This design was run with a modified .lib file in place of the original IHP SG13G2 PDK's. Gate delays, capacitances and power were changed (see the excerpt below), so these are not the results of the original IHP SG13G2. The PDK's .lef, .gds and wire RC files are unchanged.

`src/rtl/uart_mem_scheduler.sv`:
```
// Registered arbiter for the shared data-memory write port: the CPU has priority,
// and the two UART RX channels are serviced round-robin. Each received byte is followed by a marker write.
module uart_mem_scheduler #(
  parameter int unsigned ADDR_W               = 11,
  parameter int unsigned BUF_DEPTH            = 16,
  parameter logic [ADDR_W-1:0] RX0_BASE       = 11'h700,
  parameter logic [ADDR_W-1:0] RX1_BASE       = 11'h740,
  parameter logic [ADDR_W-1:0] TX0_ADDR       = 11'h7F0,
  parameter logic [ADDR_W-1:0] TX1_ADDR       = 11'h7F1,
  parameter logic [7:0]        MARK           = 8'h0C,
  localparam int unsigned      PTR_W          = $clog2(BUF_DEPTH)
) (
  input  logic              clk,
  input  logic              reset,
  input  logic [ADDR_W-1:0] cpuAddr,
  input  logic              cpuRead,
  input  logic              cpuWrite,
  input  logic [7:0]        cpuWriteData,
  input  logic              rxReady0,
  input  logic              rxReady1,
  input  logic [7:0]        rxData0,
  input  logic [7:0]        rxData1,
  input  logic              txBusy0,
  input  logic              txBusy1,
  output logic [ADDR_W-1:0] memAddr,
  output logic [7:0]        memWriteData,
  output logic              memWrite,
  output logic              rxClear0,
  output logic              rxClear1,
  output logic [7:0]        txData,
  output logic              tx0Enable,
  output logic              tx1Enable,
  output logic              cpuStall,
  output logic [PTR_W-1:0]  ptr0,
  output logic [PTR_W-1:0]  ptr1
);

  typedef enum logic [1:0] {IDLE, WR_DATA, WR_MARK} state_t;

  state_t            state_q, state_d;
  logic              ch_q, ch_d;
  logic              rr_q, rr_d;
  logic [ADDR_W-1:0] mem_addr_q, mem_addr_d;
  logic [7:0]        mem_wdata_q, mem_wdata_d;
  logic              mem_write_q, mem_write_d;
  logic              rx_clear0_q, rx_clear0_d;
  logic              rx_clear1_q, rx_clear1_d;
  logic [7:0]        tx_data_q, tx_data_d;
  logic              tx0_en_q, tx0_en_d;
  logic              tx1_en_q, tx1_en_d;
  logic              cpu_stall_q, cpu_stall_d;
  logic [PTR_W-1:0]  ptr0_q, ptr0_d;
  logic [PTR_W-1:0]  ptr1_q, ptr1_d;

  logic              tx_hit0, tx_hit1, cpu_mem, sel;
  logic [PTR_W-1:0]  next_ptr;

  assign tx_hit0 = cpuWrite && (cpuAddr == TX0_ADDR);
  assign tx_hit1 = cpuWrite && (cpuAddr == TX1_ADDR);
  assign cpu_mem = (cpuWrite || cpuRead) && (cpuAddr != TX0_ADDR) && (cpuAddr != TX1_ADDR);
  // Both ready: the round-robin bit picks; otherwise whichever channel is ready.
  assign sel      = (rxReady0 && rxReady1) ? rr_q : rxReady1;
  assign next_ptr = (ch_q ? ptr1_q : ptr0_q) + PTR_W'(1);

  always_comb begin
    state_d     = state_q;
    ch_d        = ch_q;
    rr_d        = rr_q;
    mem_addr_d  = mem_addr_q;
    mem_wdata_d = mem_wdata_q;
    mem_write_d = 1'b0;
    rx_clear0_d = 1'b0;
    rx_clear1_d = 1'b0;
    tx_data_d   = tx_data_q;
    tx0_en_d    = 1'b0;
    tx1_en_d    = 1'b0;
    cpu_stall_d = 1'b0;
    ptr0_d      = ptr0_q;
    ptr1_d      = ptr1_q;

    // Transmit launch does not touch the memory port, so it runs in every state.
    if (tx_hit0) begin
      if (txBusy0) begin
        cpu_stall_d = 1'b1;
      end else begin
        tx0_en_d  = 1'b1;
        tx_data_d = cpuWriteData;
      end
    end
    if (tx_hit1) begin
      if (txBusy1) begin
        cpu_stall_d = 1'b1;
      end else begin
        tx1_en_d  = 1'b1;
        tx_data_d = cpuWriteData;
      end
    end

    case (state_q)
      IDLE: begin
        if (cpu_mem) begin
          mem_addr_d  = cpuAddr;
          mem_wdata_d = cpuWriteData;
          mem_write_d = cpuWrite;
        end else if (rxReady0 || rxReady1) begin
          if (rxReady0 && rxReady1) rr_d = ~rr_q;
          ch_d        = sel;
          mem_write_d = 1'b1;
          mem_addr_d  = sel ? (RX1_BASE + ADDR_W'(ptr1_q)) : (RX0_BASE + ADDR_W'(ptr0_q));
          mem_wdata_d = sel ? rxData1 : rxData0;
          rx_clear0_d = ~sel;
          rx_clear1_d = sel;
          state_d     = WR_DATA;
        end
      end
      WR_DATA: begin
        if (ch_q) ptr1_d = next_ptr;
        else      ptr0_d = next_ptr;
        mem_write_d = 1'b1;
        mem_addr_d  = (ch_q ? RX1_BASE : RX0_BASE) + ADDR_W'(next_ptr);
        mem_wdata_d = MARK;
        // The next cycle is still busy with the marker, so hold the CPU off.
        if (cpu_mem) cpu_stall_d = 1'b1;
        state_d = WR_MARK;
      end
      WR_MARK: state_d = IDLE;
      default: state_d = IDLE;
    endcase
  end

  always_ff @(posedge clk) begin
    if (reset) begin
      state_q     <= IDLE;
      ch_q        <= 1'b0;
      rr_q        <= 1'b0;
      mem_addr_q  <= '0;
      mem_wdata_q <= '0;
      mem_write_q <= 1'b0;
      rx_clear0_q <= 1'b0;
      rx_clear1_q <= 1'b0;
      tx_data_q   <= '0;
      tx0_en_q    <= 1'b0;
      tx1_en_q    <= 1'b0;
      cpu_stall_q <= 1'b0;
      ptr0_q      <= '0;
      ptr1_q      <= '0;
    end else begin
      state_q     <= state_d;
      ch_q        <= ch_d;
      rr_q        <= rr_d;
      mem_addr_q  <= mem_addr_d;
      mem_wdata_q <= mem_wdata_d;
      mem_write_q <= mem_write_d;
      rx_clear0_q <= rx_clear0_d;
      rx_clear1_q <= rx_clear1_d;
      tx_data_q   <= tx_data_d;
      tx0_en_q    <= tx0_en_d;
      tx1_en_q    <= tx1_en_d;
      cpu_stall_q <= cpu_stall_d;
      ptr0_q      <= ptr0_d;
      ptr1_q      <= ptr1_d;
    end
  end

  assign memAddr      = mem_addr_q;
  assign memWriteData = mem_wdata_q;
  assign memWrite     = mem_write_q;
  assign rxClear0     = rx_clear0_q;
  assign rxClear1     = rx_clear1_q;
  assign txData       = tx_data_q;
  assign tx0Enable    = tx0_en_q;
  assign tx1Enable    = tx1_en_q;
  assign cpuStall     = cpu_stall_q;
  assign ptr0         = ptr0_q;
  assign ptr1         = ptr1_q;

endmodule

```
`config.mk`:
```
export PLATFORM = ihp-sg13g2
export DESIGN_NAME = uart_mem_scheduler
export DESIGN_NICKNAME = d
export VERILOG_FILES = /design/src/rtl/uart_mem_scheduler.sv
export SDC_FILE = /design/constraint.sdc
export NUM_CORES = 1
export LEC_CHECK = 0
export ABC_AREA = 1
export ABC_CLOCK_PERIOD_IN_PS = 1200
export BUFFER_PORTS_ARGS = -buffer_cell sg13g2_buf_4
export CAP_MARGIN = 0
export CORE_MARGIN = 24
export CORE_UTILIZATION = 50
export CTS_CLUSTER_SIZE = 8
export DETAILED_ROUTE_END_ITERATION = 6
export HOLD_SLACK_MARGIN = 0.03
export LIB_FILES = /design/modified/sg13g2_stdcell_typ_1p20V_25C.lib
export PLACE_DENSITY = 0.86
export SLEW_MARGIN = 10
export SYNTH_ARGS = -nofsm -noshare
export SYNTH_HDL_FRONTEND = slang
export SYNTH_SLANG_ARGS = --single-unit
```
`constraint.sdc`:
```
create_clock -name clk -period 1.2 [get_ports clk]
set_input_delay 0.12 -clock clk [delete_from_list [all_inputs] [get_ports clk]]
set_output_delay 0.12 -clock clk [all_outputs]
set_load 0.05 [all_outputs]
```
`ihp-sg13g2_excerpts/config.mk`:
```
# Excerpt of ihp-sg13g2/config.mk
# The design's config.mk overrides what is set with ?=.
export DONT_USE_CELLS += \
sg13g2_lgcp_1 \
sg13g2_sighold \
sg13g2_slgcp_1 \
sg13g2_dfrbp_2
export CORE_MARGIN ?= 17.5
export PLACE_DENSITY ?= 0.65
export MIN_ROUTING_LAYER    ?= Metal2
export MAX_ROUTING_LAYER    ?= Metal5
```
`ihp-sg13g2_excerpts/tech.lef`:
```
# Excerpt of ihp-sg13g2/lef/sg13g2_tech.lef
LAYER Metal1
  TYPE ROUTING ;
  DIRECTION HORIZONTAL ;
  PITCH 0.42 ;
  WIDTH 0.16 ;
END Metal1
LAYER Metal2
  TYPE ROUTING ;
  DIRECTION VERTICAL ;
  PITCH 0.48 ;
  WIDTH 0.20 ;
END Metal2
LAYER Metal3
  TYPE ROUTING ;
  DIRECTION HORIZONTAL ;
  PITCH 0.42 ;
  WIDTH 0.20 ;
END Metal3
LAYER Metal4
  TYPE ROUTING ;
  DIRECTION VERTICAL ;
  PITCH 0.48 ;
  WIDTH 0.20 ;
END Metal4
LAYER Metal5
  TYPE ROUTING ;
  DIRECTION HORIZONTAL ;
  PITCH 0.42 ;
  WIDTH 0.20 ;
END Metal5
# Excerpt of ihp-sg13g2/lef/sg13g2_stdcell.lef
SITE CoreSite
  CLASS CORE ;
  SIZE 0.48 BY 3.78 ;
END CoreSite
```
`ihp-sg13g2_excerpts/setRC.tcl`:
```
# Excerpt of ihp-sg13g2/setRC.tcl
# Resistance in kohm and capacitance in pF, per um of wire. Final timing uses extracted values instead.
set_layer_rc -layer Metal2 -resistance 2.53519E-03 -capacitance 1.69121E-04
set_layer_rc -layer Metal3 -resistance 1.54329E-03 -capacitance 1.82832E-04
set_layer_rc -layer Metal4 -resistance 6.31424E-04 -capacitance 1.66454E-04
set_layer_rc -layer Metal5 -resistance 6.84051E-04 -capacitance 8.57431E-05
set_wire_rc -signal -resistance 2.07259E-03 -capacitance 1.73072E-04
set_wire_rc -clock -resistance 2.48603E-03 -capacitance 1.44812E-04
```
`ihp-sg13g2_excerpts/modified/cells.lib`:
```
/* modified .lib: these are not the original PDK's values */
/* An excerpt, not the whole library; the values are the modified ones that the flow read. Cells:
   for some kinds of gate, the type with the most instances after synthesis of the first run. It
   also covers part of the worst setup path after synthesis of the first run. Some of that path's
   arcs have their delay table, with only the index points near the path's slews and loads. The
   other tables are samples, cut to their first index points. Other cells, attributes and tables are
   omitted. */
/* /design/modified/sg13g2_stdcell_typ_1p20V_25C.lib (modified) */
library (sg13g2_stdcell_typ_1p20V_25C) {
  delay_model : table_lookup;
  capacitive_load_unit (1,pf);
  leakage_power_unit : "1pW";
  time_unit : "1ns";
  voltage_unit : "1V";
  nom_voltage : 1.2;
  power_lut_template (POWER_7x7ds1) {
    variable_1 : input_transition_time;
    variable_2 : total_output_net_capacitance;
  }
  lu_table_template (TIMING_DELAY_7x7ds1) {
    variable_1 : input_net_transition;
    variable_2 : total_output_net_capacitance;
  }
  power_lut_template (passive_POWER_7x1ds1) {
    variable_1 : input_transition_time;
  }
  cell (sg13g2_a21oi_1) {
    area : 9.072;
    cell_leakage_power : 98.4502;
    pin (Y) {
      direction : "output";
      function : "!((A1*A2)+B1)";
      timing () {
        related_pin : "A1";
        timing_sense : negative_unate;
        timing_type : combinational;
        cell_rise (TIMING_DELAY_7x7ds1) {
          index_1 ("0.0186, 0.0966, 0.174");
          index_2 ("0.001, 0.0234");
          values ( \
            "0.0572304, 0.218018", \
            "0.0886303, 0.257618", \
            "0.105819, 0.290911" \
          );
        }
      }
    }
    pin (A1) {
      direction : "input";
      capacitance : 0.00310434;
    }
    pin (A2) {
      direction : "input";
      capacitance : 0.00314097;
    }
    pin (B1) {
      direction : "input";
      capacitance : 0.00296464;
    }
  }
  cell (sg13g2_and2_1) {
    area : 9.072;
    cell_leakage_power : 94.9509;
    pin (X) {
      direction : "output";
      function : "(A*B)";
      timing () {
        related_pin : "A";
        timing_sense : positive_unate;
        timing_type : combinational;
        cell_rise (TIMING_DELAY_7x7ds1) {
          index_1 ("0.0186, 0.0966, 0.174");
          index_2 ("0.001, 0.0234");
          values ( \
            "0.0689494, 0.140485", \
            "0.102427, 0.174975", \
            "0.124395, 0.197803" \
          );
        }
      }
    }
    pin (A) {
      direction : "input";
      capacitance : 0.00231373;
    }
    pin (B) {
      direction : "input";
      capacitance : 0.00230787;
    }
  }
  cell (sg13g2_buf_1) {
    area : 7.2576;
    cell_leakage_power : 48.5395;
    pin (X) {
      direction : "output";
      function : "A";
      timing () {
        related_pin : "A";
        timing_sense : positive_unate;
        timing_type : combinational;
        cell_rise (TIMING_DELAY_7x7ds1) {
          index_1 ("0.0186, 0.0966");
          index_2 ("0.001, 0.0234");
          values ( \
            "0.0422458, 0.0980178", \
            "0.0705282, 0.126844" \
          );
        }
      }
    }
    pin (A) {
      direction : "input";
      capacitance : 0.00208232;
    }
  }
  cell (sg13g2_dfrbpq_1) {
    area : 48.9888;
    cell_leakage_power : 301.204;
    pin (Q) {
      direction : "output";
      function : "IQ";
      timing () {
        related_pin : "CLK";
        timing_sense : non_unate;
        timing_type : rising_edge;
        cell_rise (TIMING_DELAY_7x7ds1) {
          index_1 ("0.0186, 0.0966");
          index_2 ("0.039, 0.0648");
          values ( \
            "0.291359, 0.370416", \
            "0.333447, 0.412111" \
          );
        }
      }
    }
    pin (CLK) {
      direction : "input";
      capacitance : 0.00271429;
      internal_power () {
        rise_power (passive_POWER_7x1ds1) {
          index_1 ("0.0186, 0.0966");
          values ( \
            "0.013698, 0.013219" \
          );
        }
      }
    }
    pin (D) {
      direction : "input";
      capacitance : 0.00139123;
    }
    pin (RESET_B) {
      direction : "input";
      capacitance : 0.00498493;
    }
    ff (IQ,IQN) {
      clear : "RESET_B'";
      clocked_on : "CLK";
      next_state : "D";
    }
  }
  cell (sg13g2_inv_1) {
    area : 5.4432;
    cell_leakage_power : 39.692;
    pin (Y) {
      direction : "output";
      function : "!(A)";
      timing () {
        related_pin : "A";
        timing_sense : negative_unate;
        timing_type : combinational;
        cell_fall (TIMING_DELAY_7x7ds1) {
          index_1 ("0.174, 0.3294");
          index_2 ("0.001, 0.0234, 0.039");
          values ( \
            "0.0569597, 0.171641, 0.221674", \
            "0.072284, 0.229209, 0.293753" \
          );
        }
      }
      internal_power () {
        related_pin : "A";
        rise_power (POWER_7x7ds1) {
          index_1 ("0.0186, 0.0966");
          index_2 ("0.001, 0.0234, 0.039");
          values ( \
            "0.00107804, 0.0013863, 0.00138206", \
            "0.00107772, 0.0012147, 0.00126913" \
          );
        }
      }
    }
    pin (A) {
      direction : "input";
      capacitance : 0.0025807;
    }
  }
  cell (sg13g2_nand2_1) {
    area : 7.2576;
    cell_leakage_power : 56.8719;
    pin (Y) {
      direction : "output";
      function : "!(A*B)";
      timing () {
        related_pin : "A";
        timing_sense : negative_unate;
        timing_type : combinational;
        cell_rise (TIMING_DELAY_7x7ds1) {
          index_1 ("0.0186, 0.0966");
          index_2 ("0.001, 0.0234");
          values ( \
            "0.0261257, 0.0998893", \
            "0.0502614, 0.14894" \
          );
        }
      }
    }
    pin (A) {
      direction : "input";
      capacitance : 0.00219331;
    }
    pin (B) {
      direction : "input";
      capacitance : 0.00226337;
    }
  }
  cell (sg13g2_nor2_1) {
    area : 7.2576;
    cell_leakage_power : 77.1189;
    pin (Y) {
      direction : "output";
      function : "!(A+B)";
      timing () {
        related_pin : "A";
        timing_sense : negative_unate;
        timing_type : combinational;
        cell_fall (TIMING_DELAY_7x7ds1) {
          index_1 ("0.0186, 0.0966");
          index_2 ("0.001, 0.0234, 0.039");
          values ( \
            "0.0211235, 0.064394, 0.0934559", \
            "0.0432068, 0.103527, 0.134756" \
          );
        }
      }
      timing () {
        related_pin : "B";
        timing_sense : negative_unate;
        timing_type : combinational;
        cell_fall (TIMING_DELAY_7x7ds1) {
          index_1 ("0.0186, 0.0966, 0.174");
          index_2 ("0.001, 0.0234");
          values ( \
            "0.0184285, 0.0619421", \
            "0.0362851, 0.100616", \
            "0.0458166, 0.129492" \
          );
        }
      }
      internal_power () {
        related_pin : "B";
        rise_power (POWER_7x7ds1) {
          index_1 ("0.0186, 0.0966, 0.174");
          index_2 ("0.001, 0.0234, 0.039");
          values ( \
            "0.00221144, 0.00262507, 0.00262755", \
            "0.00212886, 0.0023743, 0.00240947", \
            "0.00228141, 0.00235241, 0.00237126" \
          );
        }
      }
    }
    pin (A) {
      direction : "input";
      capacitance : 0.00252376;
    }
    pin (B) {
      direction : "input";
      capacitance : 0.00242282;
    }
  }
  cell (sg13g2_nor2b_1) {
    area : 9.072;
    pin (Y) {
      direction : "output";
      function : "!(A+!B_N)";
      timing () {
        related_pin : "A";
        timing_sense : negative_unate;
        timing_type : combinational;
        cell_fall (TIMING_DELAY_7x7ds1) {
          index_1 ("0.0186, 0.0966, 0.174");
          index_2 ("0.001, 0.0234, 0.039");
          values ( \
            "0.0183665, 0.0619185, 0.0908972", \
            "0.0361865, 0.100622, 0.132118", \
            "0.0457643, 0.129486, 0.166465" \
          );
        }
      }
    }
    pin (A) {
      direction : "input";
      capacitance : 0.00242649;
    }
    pin (B_N) {
      direction : "input";
      capacitance : 0.00188072;
    }
  }
  cell (sg13g2_nor3_1) {
    area : 9.072;
    pin (Y) {
      direction : "output";
      function : "!(A+B+C)";
      timing () {
        related_pin : "A";
        timing_sense : negative_unate;
        timing_type : combinational;
        cell_rise (TIMING_DELAY_7x7ds1) {
          index_1 ("0.0186, 0.0966");
          index_2 ("0.001, 0.0234");
          values ( \
            "0.0644839, 0.231506", \
            "0.0859656, 0.254507" \
          );
        }
      }
    }
    pin (A) {
      direction : "input";
      capacitance : 0.00249911;
    }
    pin (B) {
      direction : "input";
      capacitance : 0.00250848;
    }
    pin (C) {
      direction : "input";
      capacitance : 0.00240597;
    }
  }
  cell (sg13g2_or2_1) {
    area : 9.072;
    cell_leakage_power : 89.6181;
    pin (X) {
      direction : "output";
      function : "(A+B)";
      timing () {
        related_pin : "A";
        timing_sense : positive_unate;
        timing_type : combinational;
        cell_rise (TIMING_DELAY_7x7ds1) {
          index_1 ("0.0186, 0.0966");
          index_2 ("0.001, 0.0234, 0.039");
          values ( \
            "0.0417114, 0.0905323, 0.122673", \
            "0.0692125, 0.118421, 0.1506" \
          );
        }
      }
    }
    pin (A) {
      direction : "input";
      capacitance : 0.00172812;
    }
    pin (B) {
      direction : "input";
      capacitance : 0.00160798;
    }
  }
  cell (sg13g2_tiehi) {
    area : 7.2576;
    cell_leakage_power : 38.9043;
    pin (L_HI) {
      direction : "output";
      function : "1";
    }
  }
}
```
The following results are with the modified .lib, not the original.
# --- Yosys cells after proc, flatten, opt, wreduce, memory -nomap -nowiden ---
# Index checks and enable logic that the tools add are counted.
classes:
  add_sub_neg: 4
  n_eq_ne: 8
  muxes: 29
  bitwise: 8
  reduce_logical: 18
op_table:
  columns: ["cell", "n"]
  rows:
  - ["$mux W8", 7]
  - ["$mux W11", 3]
  - ["$eq A11 B11 Y1 const B", 2]
  - ["$ne A11 B11 Y1 const B", 2]
  - ["$pmux W11 S2", 1]
  - ["$add A9 B5 Y10 const A", 2]
  - ["$pmux W8 S2", 1]
  - ["$mux W1", 11]
  - ["$add A9 B5 Y10", 1]
  - ["$not A1 Y1", 8]
  - ["$reduce_and A2 Y1", 4]
  - ["$mux W7", 1]
  - ["$logic_and A1 B1 Y1", 5]
  - ["$add A4 B1 Y4 const B", 1]
  - ["$mux W2", 2]
  - ["$mux W4", 1]
  - ["$ne A2 B2 Y1 const B", 2]
  - ["$pmux W2 S2", 1]
  - ["$reduce_and A4 Y1", 1]
  - ["$reduce_or A2 Y1", 2]
  - ["$reduce_or A4 Y1", 1]
  - ["$ne A3 B3 Y1 const B", 1]
  - ["$reduce_and A3 Y1", 1]
  - ["$eq A2 B1 Y1 const B", 1]
  - ["other kinds (4)", 5]
word_totals:
  register_bits: 45
  inputBits: 43
  wordCells: 81

# --- Depth between registers and ports, before layout ---
# Gate-level depths: netlist of the first run.
logic_depth:
  word_depth: 7
  mapped_depth: 13
  ltp_nobuf: 11

# --- Worst setup path before layout of the first run ---
# Ideal clock, no wire load.
synth_timing:
  path_kind: "register to register"
  start: "register ptr0_q[0], in the netlist ptr0[0]"
  end: "register mem_addr_q[3], in the netlist memAddr[3]"
  setup_time_ns: 0.130
  t_arrival_ns: 0.884
  required_time_ns: 1.070
  path_slack_ns: 0.186
  stages_incl_launch_ff: 10
  period_less_slack_ns: 1.014
  cell_sequence: "dfrbpq_1 inv_1 nor2_1 nor2_1 nor3_1 nor2b_1 nor2_1 nor2_1 nor3_1 nor2_1"
synth_between:
  elab_chain_cells: 5
  word_cells_on_any_way: 8
  classes_between: "add/sub (3); mux (5)"
synth_lines:
  columns: ["item", "line_no", "text"]
  rows:
  - ["start: declaration", "52", "logic [PTR_W-1:0] ptr0_q, ptr0_d;"]
  - ["start signal: assignment", "160", "ptr0_q <= ptr0_d;"]
  - ["parallel branches: the longest is 4 deep, another holds $add A9 B5 Y10", null, null]
  - ["$pmux W11 S2 (*)", "99", "case (state_q)"]
  - ["end signal: assignment", "151", "mem_addr_q <= mem_addr_d;"]
  - ["end: declaration", "43", "logic [ADDR_W-1:0] mem_addr_q, mem_addr_d;"]
# Mark *: on every way between the ends. The select of a mux whose other input is x is not followed.
# A chain may end at the register's enable or synchronous reset.

# --- Final worst setup path of the first run ---
layout_timing:
  start: "register ch_q"
  end: "register mem_addr_q[3], in the netlist memAddr[3]"
layout_between:
  elab_chain_cells: 4
layout_lines:
  columns: ["item", "line_no", "text"]
  rows:
  - ["start: declaration", "41", "logic ch_q, ch_d;"]
  - ["start signal: assignment", "149", "ch_q <= ch_d;"]
  - ["$mux W4", "63", "assign next_ptr = (ch_q ? ptr1_q : ptr0_q) + PTR_W'(1);"]
  - ["$add A4 B1 Y4", "63", null]
  - ["$add A9 B5 Y10", "120", "mem_addr_d = (ch_q ? RX1_BASE : RX0_BASE) + ADDR_W'(next_ptr);"]
  - ["$pmux W11 S2", "99", null]
# No other way between the ends.

# --- Cells and area after synthesis of the first run, for the excerpt's cell types ---
synth_cell_usage:
  columns: ["cell", "n", "total_area_um2"]
  rows:
  - ["nor2_1", 108, 783.8]
  - ["inv_1", 53, 288.5]
  - ["nor2b_1", 52, 471.7]
  - ["nor3_1", 48, 435.5]
  - ["dfrbpq_1", 45, 2204.5]
  - ["nand2_1", 16, 116.1]
  - ["a21oi_1", 15, 136.1]
  - ["buf_1", 7, 50.8]
  - ["or2_1", 3, 27.2]
  - ["and2_1", 1, 9.1]
  - ["tiehi", 1, 7.3]
  - ["other types (12)", 45, 586.1]
  - ["total", 394, 5116.6]

# --- Slew, load and delay along the worst setup path after synthesis of the first run ---
# Ideal clock, no wire load.
synth_path_start:
  path_kind: "register to register"
  launch_clk_at_ns: 0.0000
synth_path_arcs:
  columns: ["cell", "pins", "edges", "input_slew_ns", "fanout", "output_load_pF", "cell_delay_ns", "out_arrival_ns"]
  rows:
  - ["dfrbpq_1", "CLK to Q", "rise to rise", 0.0000, 4, 0.0576, 0.3385, 0.3385]
  - ["inv_1", "A to Y", "rise to fall", 0.2643, 2, 0.0049, 0.0902, 0.4286]
  - ["nor2_1", "B to Y", "fall to rise", 0.0684, 1, 0.0025, 0.0499, 0.4786]
  - ["nor2_1", "A to Y", "rise to fall", 0.0415, 4, 0.0098, 0.0465, 0.5250]
  - ["nor3_1", "A to Y", "fall to rise", 0.0374, 2, 0.0050, 0.0993, 0.6244]
  - ["nor2b_1", "A to Y", "rise to fall", 0.0858, 1, 0.0026, 0.0380, 0.6624]
  - ["nor2_1", "A to Y", "fall to rise", 0.0242, 3, 0.0086, 0.0743, 0.7367]
  - ["nor2_1", "B to Y", "rise to fall", 0.0754, 1, 0.0025, 0.0354, 0.7721]
  - ["nor3_1", "A to Y", "fall to rise", 0.0238, 1, 0.0025, 0.0771, 0.8492]
  - ["nor2_1", "A to Y", "rise to fall", 0.0630, 1, 0.0014, 0.0346, 0.8839]
synth_capture:
  t_arrival_ns: 0.8839
  required_time_ns: 1.0703
  path_slack_ns: 0.1864

The following results are with the modified .lib, not the original.
==> results.sh, run 1 <==
export IMPL_status="finished, final reports clean"
export IMPL_die_h_um=149.2
export IMPL_slew_viol_final=0
export IMPL_synth_avg_cell_area_um2=12.99
export IMPL_cts_clk_slew_worst_paths_ps=40
export IMPL_grt_max_degree=9
export IMPL_r2r_setup_slack_ps=160
export IMPL_tritoncts="built"
export IMPL_grt_overflow=0
export IMPL_synth_area_mm2=0.005117
export IMPL_hold_depth=2
export IMPL_finalNonFillerCells=548
export IMPL_fin_hold_ws_ps=67.18
export IMPL_min_from="cpuAddr[0]"
export IMPL_rows=26
export IMPL_ys_seq_area_frac=0.4309
export IMPL_ios=84
export IMPL_grt_use_metal4=0
export IMPL_place_inst=535
export IMPL_worstSetupStartpointType="flip-flop"
export IMPL_cp_required_ps=1260
export IMPL_dpl_cell_area_mm2=0.006701
export IMPL_initialDrtViolationCount=225
export IMPL_postCtsHoldBufs=0
export IMPL_path_class="flip-flop to flip-flop"
export IMPL_swShare=0.1718
export IMPL_drv_fanout=0
export IMPL_postLayoutSetupSlackWorst_ps=155.6
export IMPL_powerDensity_mw_per_mm2=559.1
export IMPL_rsz0062_at_grt="no"
export IMPL_ys_types=23
export IMPL_cts_root_buf="buf_4"
export IMPL_grt_util_metal2=0.1984
export IMPL_clk_latency_ps=190
export IMPL_final_core_util=0.6929
export IMPL_power_leakage_nw=150.5
export IMPL_post_drt_wl_per_cell_um=21.96
export IMPL_wl_um=12030
export IMPL_die_x_um=149.2
export IMPL_seqPwrFrac=0.687
export IMPL_path_cells="inv_1 -> nor2_1 -> nor2_1 -> nor2_1 -> nand2_1 -> nor2_1 -> nor2_1 -> nor2_1 -> nor3_1 -> nor2_1"
export IMPL_fin_worst_skew_ps=6.277
export IMPL_fmax_mhz=957.4
export IMPL_route_detailed_drc=0
export IMPL_clockBufferDepth=2
export IMPL_vias=2767
export IMPL_cts_resized=0
export IMPL_pre_cts_slack_ps=83.63
export IMPL_tightest_slew_ps=178.4
export IMPL_nNetsFinal=590
export IMPL_crit_path_max_incr_delay_ps=200
export IMPL_busiest_layer="Metal2"
export IMPL_drv_cap=0
export IMPL_cts_setup_buffers=0
export IMPL_rr_startpoint="ch_q"
export IMPL_stdcell_area_mm2=0.006864
export IMPL_synth_ff_type="dfrbpq_1"
export IMPL_yosysMostFrequentCell="nor2_1"
export IMPL_tapCellCount=0
export IMPL_grt_use_metal3=0.1168
export IMPL_grt_pass1_vias=2775
export IMPL_comb_power_share=0.147
export IMPL_synth_top_cell_by_area="dfrbpq_1"
export IMPL_antenna_left=0
export IMPL_portBuffers=83
export IMPL_synth_top_area_share=0.4309
export IMPL_start_util=0.5165
export IMPL_grt_pass1_wl_um=18400
export IMPL_pwr_share_clk=0.166
export IMPL_n_antenna_cell=0
export IMPL_layout_drive_gt1_share=0.2336
export IMPL_regToRegEndpoint="memAddr[3]"
export IMPL_clock_sinks=45
export IMPL_path_max_fanout=5
export IMPL_dr_pass1_iters=4
export IMPL_hp_class="input port to flip-flop"
export IMPL_routabilityCongestion=0.5505
export IMPL_maxSlewHeadroom=0.9289
export IMPL_critPathCaptureType="flip-flop"
export IMPL_setup_viol=0
export IMPL_hpwlAfterDp_um=10200
export IMPL_netSwitchingPower_mw=0.6593
export IMPL_rr_worst_depth=10
export IMPL_die_area_mm2=0.02225
export IMPL_yosysWarnings=1
export IMPL_antenna_found_initial=0
export IMPL_synth_cells=394
export IMPL_arrival_ps=1110
export IMPL_min_to="tx0Enable"
export IMPL_p_total_mw=3.837
export IMPL_synthTopCellsByCount="108 x nor2_1, 53 x inv_1, 52 x nor2b_1, 48 x nor3_1, 45 x dfrbpq_1"
export IMPL_area_growth_pct=34.15
export IMPL_viasPerCell=5.049
export IMPL_numCtsBuffers=9
export IMPL_grtUsageTotal=0.07650
export IMPL_min_period_ps=1044
export IMPL_htree_levels=3
export IMPL_internal_power_mw=3.178
export IMPL_ys_ff_latch=45
export IMPL_ir_worst_vdd_v=0.007714
export IMPL_ys_top_cells_by_area="dfrbpq_1 43%, nor2_1 15%, nor2b_1 9.2%, nor3_1 8.5%, inv_1 5.6%"
export IMPL_finalHoldViolCount=0
export IMPL_cp_slowest_cell="dfrbpq_1"
export IMPL_fin_crit_sh=0.8704
export IMPL_core_area_mm2=0.009907
export IMPL_cp_common_cell="nor2_1"
export IMPL_fin_setup_tns_ps=0
kinds of logic (layout without fill, tap and decap cells):
family / after synthesis / count (layout) / synth area share
other cells: 1 / 45 / 0.001418
simple gates: 263 / 263 / 0.4479
flops: 45 / 45 / 0.4309
buf+inv: 70 / 180 / 0.09326
compound gates: 15 / 15 / 0.02660
worst max path at each step:
stage                startpoint         end  cells past startpoint
global route               ch_q  memAddr[2]                     10
detailed placement  cpuAddr[10]  memAddr[6]                     12
global placement    cpuAddr[10]  memAddr[6]                     12
finish                     ch_q  memAddr[3]                     10
floorplan               ptr0[0]  memAddr[3]                      9
CTS                        ch_q  memAddr[3]                     10
layout make-up:
class                   instances  area (um2)
clock buffers                   9       130.6
clock inverters                 3       16.33
fillers                       520        3043
inverters                      56       313.9
multi-input cells             278        2428
flip-flops and latches         45        2205
tie cells                      45       326.6
repair buffers                112        1444
state kept, by name, summed over array words and instances (netlist names), 2 cells and up:
signal / count
memAddr: 11
memWriteData: 8
txData: 8
ptr0: 4
ptr1: 4
state_q: 2
power groups by stage:
stage                     clock (mW)  sequential [mW]  combinational, mW
final                          0.637             2.64              0.565
after global routing           0.738             2.64              0.615
after CTS                      0.661             2.64              0.564
after detailed placement           0             2.66              0.562
after global placement             0             2.66              0.550
after floorplan                    0             2.76              0.226
routing by layer:
layer / vias to the layer above / part of all wire / routed length, um
Metal1: 1509 / - / -
Metal2: 1177 / 0.52 / 6225
Metal3: 77 / 0.44 / 5246
Metal4: 4 / 0.041 / 494
Metal5: - / 0.0055 / 66
cell usage in the layout (no fill, tap or decap):
cell	synthesis	final
inv_1	53	56
tiehi	1	45
buf_4	1	92
buf_1	7	25
dlygate4sd3_1	0	1
nor3_1	48	48
nor2_2	14	14
nand4_1	1	1
dfrbpq_1	45	45
inv_2	2	2
nand2_1	16	16
nor3_2	12	12
or2_1	3	3
a21oi_1	15	15
buf_2	3	2
nor2b_1	52	52
nor2b_2	2	2
nand2_2	2	2
nor2_1	108	108
buf_8	3	1
inv_4	1	1
nand3_1	1	1
nor4_1	3	3
and2_1	1	1
worst max-delay path, delay by kind of cell, from the launching register on:
| kind | cells | cell delay [ps] |
|---|---|---|
| AND/OR/NAND/NOR | 9 | 610 |
| flip-flops | 1 | 200 |
| buffers and inverters | 1 | 110 |
Note: power is estimated with default switching activity, not from simulation.
==> run 2: changes to the inputs <==
Settings changed: CORE_MARGIN 24 to 20.
The following results are with the modified .lib, not the original.
==> run 2 against run 1 <==
Clock power grew 0.8%. Combinational power decreased by 2%. Register-to-register slack about the same. Final cell count is 0.36% lower. Non-clock buffer count down 2. Critical path type unchanged. Largest power group unchanged. Highest routed layer is now Metal4.
==> results.sh, run 2 (synthesis gave the netlist of run 1 again) <==
export IMPL_fin_setup_tns_ps=0
export IMPL_numCtsBuffers=9
export IMPL_n_antenna_cell=0
export IMPL_postCtsHoldBufs=0
export IMPL_antenna_left=0
export IMPL_fmax_mhz=966.5
export IMPL_regToRegEndpoint="memAddr[3]"
export IMPL_dr_pass1_iters=4
export IMPL_portBuffers=83
export IMPL_maxSlewHeadroom=0.9259
export IMPL_grt_pass1_wl_um=18180
export IMPL_setup_viol=0
export IMPL_stdcell_area_mm2=0.006828
export IMPL_slew_viol_final=0
export IMPL_tritoncts="built"
export IMPL_postLayoutSetupSlackWorst_ps=165.4
export IMPL_cts_clk_slew_worst_paths_ps=40
export IMPL_fin_worst_skew_ps=4.755
export IMPL_finalHoldViolCount=0
export IMPL_mostFrequentLayoutCell="nor2_1"
export IMPL_final_cell_mix="108 x nor2_1, 92 x buf_4, 56 x inv_1, 52 x nor2b_1, 48 x nor3_1"
export IMPL_tightest_slew_ps=185.9
export IMPL_nNetsFinal=588
export IMPL_vias=2748
export IMPL_cts_root_buf="buf_4"
export IMPL_ios=84
export IMPL_final_core_util=0.6892
export IMPL_initialDrtViolationCount=187
export IMPL_wl_metal2_um=6096
export IMPL_clock_sinks=45
export IMPL_dpl_cell_area_mm2=0.006677
export IMPL_layout_drive_gt1_share=0.2326
export IMPL_grtUsageTotal=0.08279
export IMPL_tapCellCount=0
export IMPL_grt_max_degree=9
export IMPL_worstSetupStartpointType="flip-flop"
export IMPL_cts_setup_buffers=0
export IMPL_min_period_ps=1035
export IMPL_antenna_found_initial=0
export IMPL_grt_overflow=0
export IMPL_die_area_mm2=0.01993
export IMPL_area_growth_pct=33.44
export IMPL_rr_worst_depth=10
export IMPL_largest_reg_flops=11
export IMPL_arrival_ps=1100
export IMPL_clockBufferDepth=2
export IMPL_power_leakage_nw=152.4
export IMPL_routabilityCongestion=0.5545
export IMPL_r2r_setup_slack_ps=170
export IMPL_viasPerCell=5.033
export IMPL_post_drt_wl_per_cell_um=21.10
export IMPL_grt_pass1_vias=2841
export IMPL_fin_hold_ws_ps=55.44
export IMPL_rows=26
export IMPL_route_detailed_drc=0
export IMPL_hpwlAfterDp_um=9746
export IMPL_critPathCaptureType="flip-flop"
export IMPL_ir_worst_vdd_v=0.01128
export IMPL_drv_fanout=0
export IMPL_path_max_fanout=6
export IMPL_min_to="tx0Enable"
export IMPL_hp_class="input port to flip-flop"
export IMPL_clk_latency_ps=190
export IMPL_wl_metal4_um=310
export IMPL_p_total_mw=3.833
export IMPL_start_util=0.5165
export IMPL_status="finished, final reports clean"
export IMPL_hold_depth=2
export IMPL_htree_levels=3
export IMPL_cp_required_ps=1270
export IMPL_finalNonFillerCells=546
export IMPL_wl_metal3_um=5112
export IMPL_place_inst=534
export IMPL_rr_startpoint="ch_q"
export IMPL_drv_cap=0
export IMPL_num_fill_cells=512
export IMPL_powerDensity_mw_per_mm2=561.5
export IMPL_path_class="flip-flop to flip-flop"
export IMPL_min_from="cpuAddr[0]"
export IMPL_core_area_mm2=0.009907
export IMPL_wl_um=11520
export IMPL_die_x_um=141.2
export IMPL_pre_cts_slack_ps=77.60
export IMPL_die_h_um=141.2
export IMPL_cp_startpoint="ch_q"
export IMPL_rsz0062_at_grt="no"
export IMPL_fin_crit_sh=0.8622
run 2: cell type report:
type / count / area [um2] / share of cell area
Clock buffer: 9 / 130.6 / 0.01913
Clock inverter: 3 / 16.33 / 0.002392
Inverter: 56 / 317.5 / 0.04651
Multi-Input combinational cell: 278 / 2428 / 0.3556
Sequential cell: 45 / 2205 / 0.3229
Tie cell: 45 / 326.6 / 0.04783
Timing Repair Buffer: 110 / 1404 / 0.2057
run 2: metal layers:
layer,GRT usage,part of all wire,up-vias
Metal1,-,-,1504
Metal3,0.1276,0.44,66
Metal2,0.2145,0.53,1178
Metal5,0,0,-
Metal4,0,0.027,0
run 2: worst max-delay path by stage:
stage	end	slack, ps	cells past startpoint
finish	memAddr[3]	170	10
global route	memAddr[3]	10	10
CTS	ptr1[2]	110	8
detailed placement	cpuStall	80	9
global placement	memWriteData[5]	150	11
floorplan	memAddr[3]	190	9
run 2: critical path, cell delays in order, from the launching register on:
cell      delay (ps)
dfrbpq_1         200
buf_1            110
nor2_1            50
nor2_1           110
nor2_1            70
nand2_1           50
nor2_1            30
nor2_1           110
nor2_1            50
nor3_1            90
nor2_1            40
run 2: what timing repair did:
| item | CTS | global route |
|---|---|---|
| setup endpoints to repair | 0 | 1 |
| hold endpoints to repair | 0 | 0 |
| gates resized for setup | 0 | 1 |
run 2: power by group:
| group | internal (mW) | switching (mW) |
|---|---|---|
| Clock | 0.304 | 0.338 |
| Combinational | 0.257 | 0.298 |
| Sequential | 2.61 | 0.0245 |
==> run 3: changes to the inputs <==
Settings changed: CORE_ASPECT_RATIO set to 1.2.
The following results are with the modified .lib, not the original.
==> run 3 against run 2 <==
Routed wire length rose by 3.1%. Worst setup slack got worse by 13 ps. Critical path depth did not move. First-iteration DRC count fell by 7.5%. Core utilization rose by 1.6 points. Final cell count rose by 0.37%. Via count rose by 4.3%. Sequential share of layout area fell by 0.24 points. Sequential power barely moved. Clock power rose by 0.9%. Count of clock-buffer cells in the layout did not move. Register-to-register slack barely moved.
==> results.sh, run 3 (synthesis gave the netlist of run 1 again) <==
export IMPL_numCtsBuffers=9
export IMPL_grt_util_metal2=0.2419
export IMPL_rsz0062_at_grt="no"
export IMPL_rr_worst_depth=10
export IMPL_regToRegEndpoint="memWriteData[5]"
export IMPL_ir_worst_vdd_v=0.006451
export IMPL_hp_class="input port to flip-flop"
export IMPL_tritoncts="built"
export IMPL_power_leakage_nw=145.4
export IMPL_powerDensity_mw_per_mm2=559.9
export IMPL_path_cells="nor2b_1 -> nor2_2 -> buf_2 -> buf_1 -> nor2b_1 -> nor2_1 -> nor2b_1 -> nor3_1 -> nor2_1 -> nor3_2"
export IMPL_cts_clk_slew_worst_paths_ps=40
export IMPL_dr_pass1_iters=4
export IMPL_swShare=0.1745
export IMPL_status="finished, final reports clean"
export IMPL_postLayoutSetupSlackWorst_ps=152.8
export IMPL_grt_pass1_wl_um=18590
export IMPL_n_antenna_cell=0
export IMPL_drv_cap=0
export IMPL_core_area_mm2=0.009754
export IMPL_layout_drive_gt1_share=0.2445
export IMPL_rr_startpoint="rr_q"
export IMPL_initialDrtViolationCount=173
export IMPL_critPathCaptureType="flip-flop"
export IMPL_finalNonFillerCells=548
export IMPL_nNetsFinal=590
export IMPL_die_h_um=150.8
export IMPL_setup_viol=0
export IMPL_area_growth_pct=34.43
export IMPL_fmax_mhz=954.9
export IMPL_clock_sinks=45
export IMPL_place_inst=535
export IMPL_pre_cts_slack_ps=112.9
export IMPL_busiest_layer="Metal2"
export IMPL_p_total_mw=3.851
export IMPL_grt_use_metal4=0.002688
export IMPL_cp_required_ps=1260
export IMPL_min_period_ps=1047
export IMPL_crit_path_max_incr_delay_ps=220
export IMPL_tightest_slew_ps=162.6
export IMPL_dpl_cell_area_mm2=0.006708
export IMPL_cp_common_cell="nor2b_1"
export IMPL_largest_reg_flops=11
export IMPL_grt_overflow=0
export IMPL_ios=84
export IMPL_cts_setup_buffers=0
export IMPL_wl_um=11880
export IMPL_maxSlewHeadroom=0.9352
export IMPL_fin_worst_skew_ps=2.674
export IMPL_fin_crit_sh=0.8727
export IMPL_tapCellCount=0
export IMPL_grt_max_degree=9
export IMPL_path_class="flip-flop to flip-flop"
export IMPL_arrival_ps=1110
export IMPL_hpwlAfterDp_um=10260
export IMPL_cp_slowest_cell="dfrbpq_1"
export IMPL_drv_fanout=0
export IMPL_path_max_fanout=8
export IMPL_viasPerCell=5.230
export IMPL_num_fill_cells=493
export IMPL_seqPwrFrac=0.685
export IMPL_min_to="tx0Enable"
export IMPL_r2r_setup_slack_ps=150
export IMPL_die_area_mm2=0.01996
export IMPL_worstSetupStartpointType="flip-flop"
export IMPL_clockBufferDepth=2
export IMPL_antenna_found_initial=0
export IMPL_min_from="cpuAddr[0]"
export IMPL_grt_pass1_vias=2914
export IMPL_post_drt_wl_per_cell_um=21.68
export IMPL_finalHoldViolCount=0
export IMPL_start_util=0.5246
export IMPL_grt_use_metal3=0.1170
export IMPL_mostFrequentLayoutCell="nor2_1"
export IMPL_antenna_left=0
export IMPL_final_core_util=0.7052
export IMPL_internal_power_mw=3.179
export IMPL_grtUsageTotal=0.08572
export IMPL_netSwitchingPower_mw=0.6719
export IMPL_comb_power_share=0.147
export IMPL_pwr_share_clk=0.168
export IMPL_route_detailed_drc=0
export IMPL_fin_setup_tns_ps=0
export IMPL_portBuffers=83
export IMPL_die_x_um=132.3
export IMPL_stdcell_area_mm2=0.006878
export IMPL_htree_levels=3
export IMPL_final_cell_mix="108 x nor2_1, 92 x buf_4, 55 x inv_1, 52 x nor2b_1, 48 x nor3_1"
export IMPL_rows=28
export IMPL_cts_root_buf="buf_4"
export IMPL_clk_latency_ps=190
export IMPL_hold_depth=2
export IMPL_fin_hold_ws_ps=51.77
export IMPL_routabilityCongestion=0.5167
export IMPL_vias=2866
export IMPL_slew_viol_final=0
## run 3: cell types whose count changed in the layout (fill, tap and decap cells not counted)
| cell | delta |
|---|---|
| inv_1 | -1 |
| buf_1 | -5 |
| inv_2 | +1 |
| buf_2 | +5 |
| buf_8 | +1 |
| dlygate4sd3_1 | +1 |
## run 3: what timing repair did
item                       4_1_cts  5_1_grt
setup endpoints to repair        0        5
gates resized for setup          0        3
hold buffers                     0        1
hold endpoints to repair         0        1
## run 3: critical path: cells and delay by family, from the launching register on
family,cells,cell delay (ps)
simple gates,8,450
flops,1,220
buf+inv,2,240
## run 3: routing by layer
layer | routed length, um | part of all wire | vias to the layer above
Metal5 | 0 | 0 | -
Metal4 | 565 | 0.048 | 0
Metal3 | 4594 | 0.39 | 85
Metal2 | 6719 | 0.57 | 1265
Metal1 | - | - | 1516
## run 3: final cells by class
cell class | count | area, um2 | share of cell area
inverter | 56 | 319.3 | 0.04643
timing repair buffer | 112 | 1453 | 0.2113
clock buffer | 9 | 130.6 | 0.01899
tie | 45 | 326.6 | 0.04748
sequential | 45 | 2205 | 0.3205
clock inverter | 3 | 16.33 | 0.002374
multi-input combinational | 278 | 2428 | 0.3529
## run 3: worst max-delay path by stage
stage,slack [ps],to,cells past startpoint,start
2_1_floorplan,190,memAddr[3],9,ptr0[0]
3_3_place_gp,150,memWriteData[6],10,rr_q
3_5_place_dp,110,memWriteData[5],10,rr_q
4_1_cts,90,memWriteData[5],10,rr_q
5_1_grt,10,ptr1[3],8,state_q[0]
6_report,150,memWriteData[5],10,rr_q
## run 3: power by group through the flow
| stage | registers (mW) | clock network, mW | logic, mW |
|---|---|---|---|
| after floorplan | 2.76 | 0 | 0.226 |
| after CTS | 2.64 | 0.662 | 0.564 |
| after global routing | 2.64 | 0.715 | 0.615 |
| after detailed placement | 2.66 | 0 | 0.562 |
| final | 2.64 | 0.648 | 0.567 |
| after global placement | 2.66 | 0 | 0.549 |
